**config.mk**
```make
export PLATFORM = asap7
export DESIGN_NAME = hazard_ctrl
export DESIGN_NICKNAME = d
export VERILOG_FILES = /design/src/rtl/hazard_ctrl.sv
export SDC_FILE = /design/constraint.sdc
export NUM_CORES = 1
export LEC_CHECK = 0
export ABC_AREA = 1
export BUFFER_PORTS_ARGS = -buffer_cell BUFx2_ASAP7_75t_R
export CAP_MARGIN = 5
export CORE_MARGIN = 2
export CORE_UTILIZATION = 50
export CORNER = WC
export DETAILED_ROUTE_END_ITERATION = 10
export PLACE_DENSITY = 0.77
export SLEW_MARGIN = 15
export SYNTH_ARGS = -nofsm -noshare
export SYNTH_HDL_FRONTEND = slang
export SYNTH_SLANG_ARGS = --single-unit
```
**constraint.sdc**
```tcl
# times in ps, capacitances in fF
create_clock -name clk -period 440 [get_ports clk]
set_input_delay 66 -clock clk [delete_from_list [all_inputs] [get_ports clk]]
set_output_delay 66 -clock clk [all_outputs]
set_load 0.5 [all_outputs]
```
**src/rtl/hazard_ctrl.sv**
```systemverilog
// Pipeline sequencing controller: load-use bubbles, mispredict flushes and blocking
// in/out handshakes, driving the shared stall/flush lines beside decode.
module hazard_ctrl #(
  parameter int unsigned LOAD_BUBBLES = 1,
  parameter int unsigned IO_TIMEOUT   = 0
) (
  input  logic       clk,
  input  logic       rst,
  input  logic       de_read_reg1,
  input  logic       de_read_reg2,
  input  logic [4:0] de_reg1_addr,
  input  logic [4:0] de_reg2_addr,
  input  logic       ex_mem_read,
  input  logic [4:0] ex_write_reg,
  input  logic       ex_data_in,
  input  logic       ex_data_out,
  input  logic       branch_wrong,
  input  logic       in_valid,
  input  logic       out_ready,
  output logic       stall,
  output logic       flush_ex,
  output logic       in_ready,
  output logic       out_valid,
  output logic       io_timeout,
  output logic [1:0] state
);

  typedef enum logic [1:0] {
    StRun      = 2'd0,
    StLoadWait = 2'd1,
    StInWait   = 2'd2,
    StOutWait  = 2'd3
  } state_e;

  localparam logic [3:0]  BubbleInit   = 4'(LOAD_BUBBLES - 1);
  localparam logic [15:0] TimeoutLimit = 16'(IO_TIMEOUT);
  localparam bit          MultiBubble  = (LOAD_BUBBLES > 1);
  localparam bit          TimeoutEn    = (IO_TIMEOUT != 0);

  state_e      state_q, state_d;
  logic [3:0]  bubble_q, bubble_d;
  logic [15:0] wait_q, wait_d;
  logic [15:0] wait_inc;
  logic        io_timeout_q, io_timeout_d;
  logic        load_use;
  logic        waiting;

  // x0 is never a real producer, so a load to it cannot create a hazard.
  assign load_use = ex_mem_read && (ex_write_reg != 5'd0) &&
                    ((de_read_reg1 && (de_reg1_addr == ex_write_reg)) ||
                     (de_read_reg2 && (de_reg2_addr == ex_write_reg)));

  assign waiting  = ((state_q == StInWait) && !in_valid) ||
                    ((state_q == StOutWait) && !out_ready);
  assign wait_inc = (wait_q == 16'hFFFF) ? wait_q : wait_q + 16'd1;

  always_ff @(posedge clk or posedge rst) begin
    if (rst) begin
      state_q      <= StRun;
      bubble_q     <= 4'd0;
      wait_q       <= 16'd0;
      io_timeout_q <= 1'b0;
    end else begin
      state_q      <= state_d;
      bubble_q     <= bubble_d;
      wait_q       <= wait_d;
      io_timeout_q <= io_timeout_d;
    end
  end

  always_comb begin
    state_d      = state_q;
    bubble_d     = bubble_q;
    wait_d       = wait_q;
    io_timeout_d = io_timeout_q;
    unique case (state_q)
      StRun: begin
        if (!branch_wrong) begin
          if (ex_data_in) begin
            if (!in_valid) begin
              state_d = StInWait;
              wait_d  = 16'd0;
            end
          end else if (ex_data_out) begin
            if (!out_ready) begin
              state_d = StOutWait;
              wait_d  = 16'd0;
            end
          end else if (load_use) begin
            bubble_d = BubbleInit;
            if (MultiBubble) state_d = StLoadWait;
          end
        end
      end
      StLoadWait: begin
        bubble_d = bubble_q - 4'd1;
        if (bubble_q == 4'd1) state_d = StRun;
      end
      StInWait: begin
        if (in_valid) state_d = StRun;
      end
      StOutWait: begin
        if (out_ready) state_d = StRun;
      end
      default: state_d = StRun;
    endcase
    // The wait keeps going past the limit; the flag only reports it.
    if (waiting) begin
      wait_d = wait_inc;
      if (TimeoutEn && (wait_inc == TimeoutLimit)) io_timeout_d = 1'b1;
    end
  end

  always_comb begin
    stall     = 1'b0;
    flush_ex  = 1'b0;
    in_ready  = 1'b0;
    out_valid = 1'b0;
    if (!rst) begin
      unique case (state_q)
        StRun: begin
          if (branch_wrong) begin
            flush_ex = 1'b1;
          end else if (ex_data_in) begin
            in_ready = 1'b1;
            stall    = !in_valid;
          end else if (ex_data_out) begin
            out_valid = 1'b1;
            stall     = !out_ready;
          end else if (load_use) begin
            stall    = 1'b1;
            flush_ex = 1'b1;
          end
        end
        StLoadWait: begin
          stall    = 1'b1;
          flush_ex = 1'b1;
        end
        StInWait: begin
          in_ready = 1'b1;
          stall    = !in_valid;
        end
        StOutWait: begin
          out_valid = 1'b1;
          stall     = !out_ready;
        end
        default: ;
      endcase
    end
  end

  assign io_timeout = io_timeout_q;
  assign state      = state_q;

endmodule

```
After elaboration in Yosys (flattened, before gate mapping)
Cells that the tools add are included.

storage, ports and cells
  flip-flop bits (word level) = 6
  input bits = 25
  output and inout port bits = 7
  logic and storage cells = 65

operators by class
  add/subtract/negate cells = 1
  equality and inequality tests = 16
  multiplexer cells = 34
  reductions and logical operators = 12

operator list
  operator                                          number
  two-way mux 1 bit                                 16
  two-way mux 2 bit                                 8
  two-way mux 4 bit                                 4
  != test 2 bit, second input constant              7
  == test 5 bit                                     2
  != test 3 bit, second input constant              3
  one-hot mux 2 bit (4 select lines)                1
  one-hot mux 4 bit (2 select lines)                1
  AND reduction 7 bit                               1
  one-hot mux 1 bit (2 select lines)                3
  AND reduction 5 bit                               1
  nonzero test 5 bit                                1
  == test 2 bit, second input constant              2
  == test 4 x 1 -> 1 bit, second input constant     1
  logical AND 1 bit                                 4
  one-hot mux 1 bit (4 select lines)                1
  subtractor 4 x 1 -> 4 bit, second input constant  1
  == test 2 x 1 -> 1 bit, second input constant     1
  logical NOT 1 bit                                 2
  logical NOT 2 bit                                 1
  nonzero test 2 bit                                1
  logical OR 1 bit                                  1

Depth between registers and ports, before layout
Gate-level depths: netlist of run 1.

  depth in word-level cells = 10
  gate-level depth with buffers = 10
  depth with buffers taken out = 9

Worst setup path after synthesis of run 1
No wires, ideal clock.

  kind = reg-to-reg
  start = register state_q[0], in the netlist state[0]
  end = register state_q[1], in the netlist state[1]
  setup time = 36.2 ps
  data arrival time = 308.3 ps
  data required time = 403.8 ps
  setup slack = 95.5 ps
  stages on the path, launching flop included = 11
  path buffers = 1
  period minus slack after synthesis = 344.5 ps
  cell sequence = DFFASRHQNx1 -> BUFx12f -> INVx8 -> NAND2x2 -> INVx4 -> NAND2x2 -> NAND2x1 -> AO21x1 -> NOR2x2 -> NAND2x1 -> NAND2x1

between the ends
  longest elaborated chain between the ends = 3
  elaborated cells on any way between the ends = 13
  those cells by class = 10 x eq/ne; 1 x mux; 2 x reduce/logical

ends and longest elaborated chain
  what                                                                    line  RTL
  start: declaration                                                      40    state_e state_q, state_d;
  start signal: assignment                                                59    state_q <= StRun;
  start signal: assignment                                                64    state_q <= state_d;
  == test 2 x 1 -> 1 bit (tied with other cells)                          76    unique case (state_q)
  != test 2 bit (no source line) / != test 3 bit (equally long branches)  -
  AND reduction 7 bit (no source line)                                    -

Several ways; a longest one is shown, not always the timed one.
A chain may end at the register's enable or synchronous reset.

Worst setup path after layout of run 1
  start = register state_q[0], in the netlist state[0]
  end = output stall

between the ends
  longest elaborated chain between the ends = 3
  elaborated cells on any way between the ends = 6
  those cells by class = 3 x eq/ne; 2 x mux; 1 x reduce/logical

ends and longest elaborated chain
  what                                   line  RTL
  == test 2 bit (tied with other cells)  120   unique case (state_q)
  one-hot mux 1 bit (4 select lines) *   120
  two-way mux 1 bit *                    119   if (!rst) begin
  end: declaration                       20    output logic stall,

Every way passes the cells marked *; elsewhere a longest branch is shown, timed or not.

==> metrics.md, run 1 <==
| Metric | Value |
|---|---|
| Status | `completed` |
| Register bit total from synthesis | `6` |
| YS warnings | `1` |
| Hpwl dp | `between 200 and 250 um` |
| Die height | `8.73 um` |
| Crit path max fanout | `5` |
| CTS sink count | `6` |
| Top delay family on crit path | `flip-flops` |
| RD Place Congestion | `~0.49` |
| Die width | `8.73 um` |
| Post-synth cell types | `24` |
| First-pass GRT wire length | `about 380 um` |
| Top Ports | `32` |
| # DRC | `0` |
| Worst Clk Skew | `about 2.8 ps` |
| GRT Total Usage | `under 10%` |
| Startpoint Class | `register` |
| Area share of the largest cell type after synthesis | `20.3%` |
| Final WS setup | `around 16 ps` |
| Max Slew Vio Count | `0` |
| Pin count of the biggest net entering global routing | `10` |
| Post-Route WL | `246 um` |
| Syn avg cell area | `roughly 0.12 um2` |
| Tightest Hold Check Type | `in2async` |
| Via/cell ratio | `approximately 5.4` |
| RSZ-0062 raised after global routing | `false` |
| Post-synthesis sequential area ratio | `between 20% and 30%` |
| NetSw | `0.0534 mW` |
| CTS root buffer | `BUFx2` |
| Gr ovfl total | `0` |
| Crit path cell chain | `BUFx6f -> INVx8 -> OR3x1 -> OA21x2 -> AO21x1 -> AOI21x1 -> BUFx2` |
| Fin util | `between 70 and 80%` |
| F_max | `2360 MHz` |
| Rel. slew slack | `between 60% and 70%` |
| Final setup fails | `0` |
| Gate power share | `approximately two thirds` |
| Leakage | `approximately 150 nW` |
| Max H-tree Level | `1` |
| WP data required | `roughly 370 ps` |
| Clock latency on the worst-skew pair | `52 ps` |
| Routed vias | `approximately 900` |
| Max_cap viols | `0` |
| Antenna Nets Post-Route | `0` |
| Core area | `roughly 20 um2` |
| Clock share of power | `between 8 and 9%` |
| 1st-pass router iterations | `2` |
| Max IR drop VDD | `approximately 2.7 mV` |
| Placed Area | `14.1 um2` |
| Period utilization | `between 90 and 100%` |
| Row Count | `16` |
| Wire per inst | `1.48 um` |
| Ratio of cells with drive above 1 in the final layout | `47.0%` |
| Sw frac | `a little under half` |
| Place WS | `around 57 ps` |
| Vias in the first global route | `around 850` |
| Max Root-Sink Buffers | `2` |
| Final Critical Period | `424 ps` |
| Slew @ Worst Pin | `~120 ps` |
| CTS tree | `built` |
| Port Buffer Count | `30` |
| Worst EP arrival | `358 ps` |
| Ant. Diodes | `0` |
| TritonCTS buffer count | `3` |
| WP buf/inv | `3` |
| Fillers | `roughly 120` |
| CP Class | `reg2out` |
| Pwr Density | `approximately 8000 nW/um2` |
| Pwr Total | `between 0.1 and 0.15 mW` |
| Synth Instances | `94` |
| Area contributors post-synth | `DFFASRHQNx1 (20%), XOR2x2 (14%), NAND2x1 (9.4%)` |
| Die area | `around 76 um2` |
| Design Area, Final | `14.7 um2` |
| Final Hold Vio Count | `0` |
| Clock Pin Slew Worst Setup and Hold Paths | `roughly 19 ps` |
| DR iter-0 viols | `13` |
| Synth-to-layout area growth | `31.5%` |
| Initial Utilization | `between 50% and 60%` |
| Slowest cell on the critical path | `DFFASRHQNx1` |
| Area leader, netlist | `DFFASRHQNx1` |
| Sequential fraction of design power | `around a quarter` |
| P_int | `~0.065 mW` |
| Max stage delay on crit path | `approximately 92 ps` |
| Synthesized area | `11.2 um2` |
| Setup Total Neg Slack | `0 ps` |
| Crit. End Element | `output port` |
| Final nets | `around 160` |
cells by family (layout without fill, tap and decap cells):
group | count (synthesis) | in the layout | synth area share, %
AND/OR/NAND/NOR | 37 | 37 | 31.9
buffers and inverters | 18 | 53 | 12.5
AO/OA/AOI/OAI | 21 | 21 | 20.2
flip-flops | 6 | 6 | 20.3
other | 2 | 7 | 0.781
XOR/XNOR | 10 | 10 | 14.3
cells in the final DEF, fill, tap and decap left out, types with 2 or more instances in the layout:
| cell type | count |
|---|---|
| BUFx2 | 36 |
| INVx1 | 13 |
| NAND2x1 | 12 |
| XOR2x2 | 10 |
| NOR2x1 | 9 |
| OAI21x1 | 6 |
| DFFASRHQNx1 | 6 |
| TIEHIx1 | 6 |
| AO21x1 | 5 |
| AND3x1 | 5 |
| OA21x2 | 4 |
| AOI21x1 | 4 |
| AND2x2 | 3 |
| NAND2x2 | 2 |
| NAND3x1 | 2 |
| NOR2x2 | 2 |
| BUFx6f | 2 |
power groups by stage:
| stage | clock network, mW | logic (mW) | registers, mW |
|---|---|---|---|
| 2_1_floorplan | 0 | 0.0670 | 0.0290 |
| 3_3_place_gp | 0 | 0.0715 | 0.0305 |
| 3_5_place_dp | 0 | 0.0718 | 0.0308 |
| 4_1_cts | 0.00968 | 0.0722 | 0.0306 |
| 5_1_grt | 0.0104 | 0.0839 | 0.0292 |
| 6_report | 0.00964 | 0.0800 | 0.0288 |
flip-flops by register name, summed over array words and instances, names as in the netlist:
register,count
state,2
bubble_q,4
per-stage QoR:
step           cells  hold WS, ps
6_report         166         41.6
5_1_grt          166         41.4
4_1_cts          163         41.1
3_5_place_dp     160         92.9
3_3_place_gp     160         91.9
2_1_floorplan     99         64.8
repair_timing:
item                       4_1_cts  5_1_grt
hold buffers                     0        0
setup endpoints to repair        1        1
setup buffers                    0        3
cloned                           0        0
resized for setup                1        2
cells in the mapped netlist (all sizes together):
cell type  number
INV            15
NAND2          14
NOR2           11
XOR2           10
AO21            6
DFFASRHQN       6
OAI21           6
AND3            5
AOI21           4
OA21            4
AND2            3
BUF             3
NAND3           2
OA22            1
OR3             1
OR4             1
TIEHI           1
TIELO           1
path summary, 6_finish.rpt:
path	startpoint	to	slack, ps	cells after the start
max in group asynchronous	rst	bubble_q[2]	367	2
min reg2reg	bubble_q[1]	bubble_q[1]	93	1
max reg2reg	state[1]	state[1]	55	10
min	rst	state[1]	42	2
min in group clk	out_ready	state[1]	64	3
max	state[0]	stall	16	7
per-layer routing:
layer	global-route usage (%)	wire [um]
M2	7.86	84
M3	6.95	108
M4	1.85	26
M5	2.41	27
M6	0	0
M7	0	0
area by class of cell:
| type | instances | area, um2 | share of cell area (%) |
|---|---|---|---|
| tie | 7 | 0.306 | 2.08 |
| clock buffer | 3 | 0.219 | 1.49 |
| sequential | 6 | 2.27 | 15.4 |
| multi-input combinational | 68 | 7.49 | 50.9 |
| inverter | 15 | 0.802 | 5.45 |
| timing repair buffer | 35 | 2.70 | 18.3 |
| tap | 32 | 0.933 | 6.34 |
(Power assumes the default switching activity.)
==> inputs of run 2 (changes only) <==
--- a/config.mk
+++ b/config.mk
@@ -15,3 +15,3 @@
 export PLACE_DENSITY = 0.77
-export SLEW_MARGIN = 15
+export SLEW_MARGIN = 40
 export SYNTH_ARGS = -nofsm -noshare
==> constraint.sdc (replaced) <==
# times in ps, capacitances in fF
create_clock -name clk -period 440 [get_ports clk]
set_input_delay 0 -clock clk [delete_from_list [all_inputs] [get_ports clk]]
set_output_delay 0 -clock clk [all_outputs]
set_load 0.5 [all_outputs]
==> run 2 against run 1 <==
  * First-iteration DRC count down 31%
  * Worst setup slack better by 23 ps
  * Cell count fell by 1.2%
  * Global-route usage grew 0.12 points
  * Non-clock buffer count fell by 2
  * Total power is 6.0% lower
  * Maximum frequency increased by 5.6%
  * Count of clock-buffer cells in the layout is the same
==> metrics.md, run 2 (synthesis gave the netlist of run 1 again) <==
| Metric | Value |
|---|---|
| Status | `completed` |
| CP Class | `reg2out` |
| Final WS setup | `38.7 ps (+22.6 ps)` |
| 1st-pass router iterations | `4 (+2)` |
| Resized cells post-CTS | `0 (-1)` |
| Row Count | `16 (unchanged)` |
| CTS root buffer | `BUFx2` |
| CTS tree | `built` |
| Antenna Nets Post-Route | `0 (unchanged)` |
| Most common cell after layout, fill and taps aside | `BUFx2` |
| Pwr Density | `7750 nW/um2 (-3.7%)` |
| Die height | `8.73 um (unchanged)` |
| Ant. Diodes | `0 (unchanged)` |
| RD Place Congestion | `0.497 (+0.75%)` |
| Max IR drop VDD | `2.73 mV (+0.42%)` |
| Max Root-Sink Buffers | `2 (unchanged)` |
| Post-Place Cells | `159 (-0.63%)` |
| Post-Route WL | `245 um (-0.41%)` |
| Clock Pin Slew Worst Setup and Hold Paths | `19 ps (about the same)` |
| TritonCTS buffer count | `3 (unchanged)` |
| Fillers | `122 (+5.2%)` |
| Leakage | `141 nW (-4.8%)` |
| DR iter-0 viols | `9 (-4)` |
| Initial Utilization | `55.8% (unchanged)` |
| Clock latency on the worst-skew pair | `53 ps (about the same)` |
| RSZ-0062 raised after global routing | `false` |
| Hpwl dp | `224 um (-0.71%)` |
| Tightest Hold Check Type | `in2async` |
| Vias in the first global route | `885 (+4.5%)` |
| Slew @ Worst Pin | `135 ps (+16.8 ps)` |
| CTS sink count | `6 (unchanged)` |
| F_max | `2490 MHz (+5.6%)` |
| Final setup fails | `0 (unchanged)` |
| GRT Total Usage | `3.99% (+0.12 points)` |
| Final Critical Period | `401 ps (-22.6 ps)` |
| Worst EP arrival | `401 ps (+43 ps)` |
| Worst Clk Skew | `2.84 ps (-0.00377 ps)` |
| Wire per inst | `1.49 um (+0.81%)` |
| Final nets | `159 (-1.2%)` |
| Max_cap viols | `0 (unchanged)` |
| Pwr Total | `0.111 mW (-6.0%)` |
| Sequential Area | `2.27 um2 (unchanged)` |
| Top Ports | `32 (unchanged)` |
| Pin count of the biggest net entering global routing | `10 (unchanged)` |
| Setup Total Neg Slack | `0 ps (unchanged)` |
| Die area | `76.2 um2 (unchanged)` |
| Place WS | `54.2 ps (-2.40 ps)` |
| Hold buffer count at CTS | `2 (+2)` |
| Max FFs per register | `4 (unchanged)` |
| Crit path max fanout | `6 (+1)` |
| Ratio of cells with drive above 1 in the final layout | `45.5% (-1.6 points)` |
| Rel. slew slack | `57.9% (-5.2 points)` |
| Max Slew Vio Count | `0 (unchanged)` |
| Largest reg by FF count | `bubble_q` |
| Startpoint Class | `register` |
| Multi-input gate area | `7.44 um2 (-0.78%)` |
| Gr ovfl total | `0 (unchanged)` |
| Synth-to-layout area growth | `28.4%` |
| Non-filler cells, final | `164 (-1.2%)` |
| Port Buffer Count | `30 (unchanged)` |
| Post-CTS setup buffer count | `0 (unchanged)` |
| Routed vias | `866 (-4.0%)` |
| WP data required | `440 ps (+66 ps)` |
| Die width | `8.73 um (unchanged)` |
| Max H-tree Level | `1 (unchanged)` |
| Via/cell ratio | `5.28 (-2.8%)` |
| Crit. End Element | `output port` |
| Core area | `20.1 um2 (unchanged)` |
| Commonest non-fill, non-tap cells in the layout | `BUFx2 (36), INVx1 (13), NAND2x1 (12)` |
| # DRC | `0 (unchanged)` |
| First-pass GRT wire length | `398 um (+3.6%)` |
| Final Hold Vio Count | `0 (unchanged)` |
| R2R setup slack | `53 ps (-2 ps)` |
| Period utilization | `91.2% (-5.1 points)` |
run 2: cell count changes in the layout (fill, tap and decap cells not counted):
cell / delta
BUFx6f: -2
NOR2x2: -1
NOR2x1: +1
run 2: stage by stage:
stage	util [%]	hold WS (ps)	cell area [um2]
after floorplan	-	-1.19	11.4
after detailed placement	69.8	36.8	14.0
after global routing	71.7	2.27	14.4
after CTS	71.7	0.454	14.4
final	71.7	2.00	14.4
after global placement	69.8	35.6	14.0
run 2: cell type report:
type | count | area share, %
Clock buffer | 3 | 1.52
Inverter | 15 | 5.58
Multi-Input combinational cell | 68 | 51.7
Sequential cell | 6 | 15.8
Tap cell | 32 | 6.49
Tie cell | 7 | 2.13
Timing Repair Buffer | 33 | 16.7
run 2: power breakdown:
group          total, mW  switching [mW]  internal [mW]  leakage [nW]
clock network    0.00967         0.00431        0.00536          2.83
logic             0.0690          0.0364         0.0325           124
registers         0.0327          0.0105         0.0222          14.3
run 2: worst max-delay path, stage by stage, from the launching register on:
cell	delay (ps)
DFFASRHQNx1	141
BUFx2	62
AO21x1	54
AO21x1	43
AOI21x1	19
BUFx2	28
run 2: worst paths after layout:
path | from | endpoint | cells past startpoint
max reg2reg | state[0] | state[1] | 9
min reg2reg | bubble_q[1] | bubble_q[1] | 1
max | state[0] | stall | 5
min in group clk | in_valid | state[1] | 4
min | rst | state[1] | 3
max in group asynchronous | rst | bubble_q[1] | 3
run 2: layer usage:
layer  GRT usage, %  wire length (um)  vias up
M4             2.06                23       25
M5             2.57                27        0
M3             7.67               107       51
M2             7.32                86      427
M6                0                 0        0
M7                0                 0        -
M1                -                 -      363
==> inputs of run 3 (changes only) <==
Settings changed: ABC_AREA 1 to unset, CORE_UTILIZATION 50 to 49.
==> run 3 against run 2 <==
  * Cell count fell by 4.3%
  * Count of clock-buffer cells in the layout did not move
  * Sequential power decreased by 9.8%
  * Sequential cell count stayed put
  * Global-route usage grew 0.23 points
  * Hold slack worse by 1.9 ps
==> metrics.md, run 3 <==
| Metric | Value |
|---|---|
| Status | `completed` |
| Worst EP arrival | `404 ps (+3 ps)` |
| Crit path max fanout | `10 (+4)` |
| Commonest non-fill, non-tap cells in the layout | `BUFx2 (36), XNOR2x2 (11), INVx1 (9)` |
| CP Class | `reg2out` |
| Die width | `8.66 um (-0.79%)` |
| Clock Pin Slew Worst Setup and Hold Paths | `19 ps (about the same)` |
| Row Count | `16 (unchanged)` |
| Initial Utilization | `53.7% (-2.1 points)` |
| Final Hold Vio Count | `0 (unchanged)` |
| Via/cell ratio | `5.88 (+11%)` |
| CTS tree | `built` |
| Vias in the first global route | `920 (+4.0%)` |
| Final nets | `152 (-4.4%)` |
| Area contributors post-synth | `DFFASRHQNx1 (21%), XNOR2x2 (17%), OA21x2 (7.7%)` |
| Most common cell after layout, fill and taps aside | `BUFx2` |
| Final WS setup | `35.8 ps (-2.88 ps)` |
| RSZ-0062 raised after global routing | `false` |
| Post-synth cell types | `28 (+17%)` |
| Ratio of cells with drive above 1 in the final layout | `52.8% (+7.3 points)` |
| Count leader, synth | `XNOR2x2` |
| Max IR drop VDD | `3.80 mV (+39%)` |
| CP Launch Point | `state[1]` |
| M4 routed WL | `26 um (+13%)` |
| Tightest Hold Check Type | `in2async` |
| Clock latency on the worst-skew pair | `52 ps (about the same)` |
| M3 wire len | `117 um (+9.3%)` |
| Ant. Diodes | `0 (unchanged)` |
| Top cells by count, synth | `XNOR2x2 (11), INVx1 (9), OA21x2 (8)` |
| Synthesized area | `10.7 um2 (-4.8%)` |
| Die height | `8.66 um (-0.79%)` |
| Pin count of the biggest net entering global routing | `13 (+3)` |
| FF-to-FF Start | `state[1]` |
| Rel. slew slack | `60.3% (+2.3 points)` |
| Area leader, netlist | `DFFASRHQNx1` |
| Max H-tree Level | `1 (unchanged)` |
| GRT Total Usage | `4.23% (+0.23 points)` |
| Max Root-Sink Buffers | `2 (unchanged)` |
| Max Slew Vio Count | `0 (unchanged)` |
| Pwr Density | `8590 nW/um2 (+11%)` |
| Routed vias | `923 (+6.6%)` |
| Setup Total Neg Slack | `0 ps (unchanged)` |
| Port Buffer Count | `30 (unchanged)` |
| Worst Clk Skew | `2.44 ps (-0.402 ps)` |
| RD Place Congestion | `0.521 (+4.9%)` |
| Post-synthesis sequential area ratio | `21.3% (+1.0 points)` |
| DR iter-0 viols | `17 (+8)` |
| Core area | `19.8 um2 (-1.2%)` |
| # DRC | `0 (unchanged)` |
| CTS root buffer | `BUFx2` |
| Largest reg by FF count | `bubble_q` |
| F_max | `2470 MHz (-0.71%)` |
| Antenna Nets Post-Route | `0 (unchanged)` |
| Die area | `75.0 um2 (-1.6%)` |
| CTS sink count | `6 (unchanged)` |
| Synth-to-layout area growth | `31.2%` |
| Top Ports | `32 (unchanged)` |
| 1st-pass router iterations | `2 (-2)` |
| R2R cell count | `5 (-4)` |
| Wire per inst | `1.60 um (+7.0%)` |
| Slew @ Worst Pin | `127 ps (-7.52 ps)` |
| Synth Instances | `89 (-5.3%)` |
| Crit. End Element | `output port` |
| Period utilization | `91.9% (+0.66 points)` |
| Register bit total from synthesis | `6 (unchanged)` |
| Ys flop type | `DFFASRHQNx1` |
| Post-Route WL | `251 um (+2.4%)` |
| Final Critical Period | `404 ps (+2.88 ps)` |
| Max_cap viols | `0 (unchanged)` |
| Place WS | `69.1 ps (+14.9 ps)` |
| Max FFs per register | `4 (unchanged)` |
| WP data required | `440 ps (about the same)` |
| YS warnings | `1 (unchanged)` |
| TritonCTS buffer count | `3 (unchanged)` |
| First-pass GRT wire length | `421 um (+5.8%)` |
| Resized cells post-CTS | `0 (unchanged)` |
| Startpoint Class | `register` |
| Syn avg cell area | `0.120 um2 (+0.53%)` |
| Gr ovfl total | `0 (unchanged)` |
| Async SR Flop Fraction | `100% (unchanged)` |
| Post-CTS setup buffer count | `0 (unchanged)` |
| WL M2 | `84 um (-2.3%)` |
| Hold Worst Slack | `0.0606 ps (-1.94 ps)` |
| R2R setup slack | `68 ps (+15 ps)` |
| Leakage | `138 nW (-2.3%)` |
| Hpwl dp | `222 um (-0.89%)` |
| Area share of the largest cell type after synthesis | `21.3% (+1.0 points)` |
| Final setup fails | `0 (unchanged)` |
==> run 3: logic make-up (layout without fill, tap and decap cells) <==
| family | after synthesis | in the layout | share of synthesized area [%] |
|---|---|---|---|
| AOI/OAI and AO/OA | 22 | 22 | 22.4 |
| xor gates and xnor gates | 13 | 13 | 19.7 |
| buffers and inverters | 14 | 45 | 7.93 |
| DFF | 6 | 6 | 21.3 |
| other | 2 | 7 | 0.821 |
| and+or+nand+nor | 32 | 32 | 27.8 |
==> run 3: worst paths after layout <==
path | to
max in group asynchronous | state[1]
hold / removal | bubble_q[0]
setup / recovery | stall
min in group clk | state[1]
setup reg to reg | state[1]
hold reg to reg | bubble_q[3]
==> run 3: per-stage QoR <==
| step | instance area [um2] | cells | total power [mW] | util, % |
|---|---|---|---|---|
| 2_1_floorplan | 10.9 | 94 | 0.0989 | - |
| 3_3_place_gp | 13.7 | 153 | 0.110 | 69.0 |
| 3_5_place_dp | 13.7 | 153 | 0.111 | 69.0 |
| 4_1_cts | 14.0 | 157 | 0.121 | 70.5 |
| 5_1_grt | 14.0 | 157 | 0.126 | 70.5 |
| 6_report | 14.0 | 157 | 0.120 | 70.5 |
==> run 3: report_power, final <==
group	internal (mW)	total, mW	switching [mW]
clock	0.00537	0.00971	0.00434
combinational	0.0468	0.0809	0.0340
sequential	0.0213	0.0295	0.00820
==> run 3: timing repair <==
item                                   CTS  global route
setup endpoints to repair                0             0
hold buffers                             1             0
endpoints found under the hold margin    6             0
==> run 3: worst max-delay path, cell delays in order, from the launching register on <==
cell         delay, ps
DFFASRHQNx1        135
INVx1               64
OR4x1               71
OA211x2             51
BUFx2               31
==> run 3: area by class of cell <==
class | instances | area [um2]
Inverter | 9 | 0.394
Multi-Input combinational cell | 67 | 7.45
Tie cell | 7 | 0.306
Sequential cell | 6 | 2.27
Timing Repair Buffer | 33 | 2.41
Fill cell | 138 | 5.85
Tap cell | 32 | 0.933
Clock buffer | 3 | 0.219
==> run 3: layer usage <==
layer	global-route usage [%]	up-vias	share of wire, %
M1	-	374	-
M2	7.75	465	33
M3	7.88	62	47
M4	2.20	22	10
M5	2.99	0	9.2
M6	0	0	0
M7	0	-	0
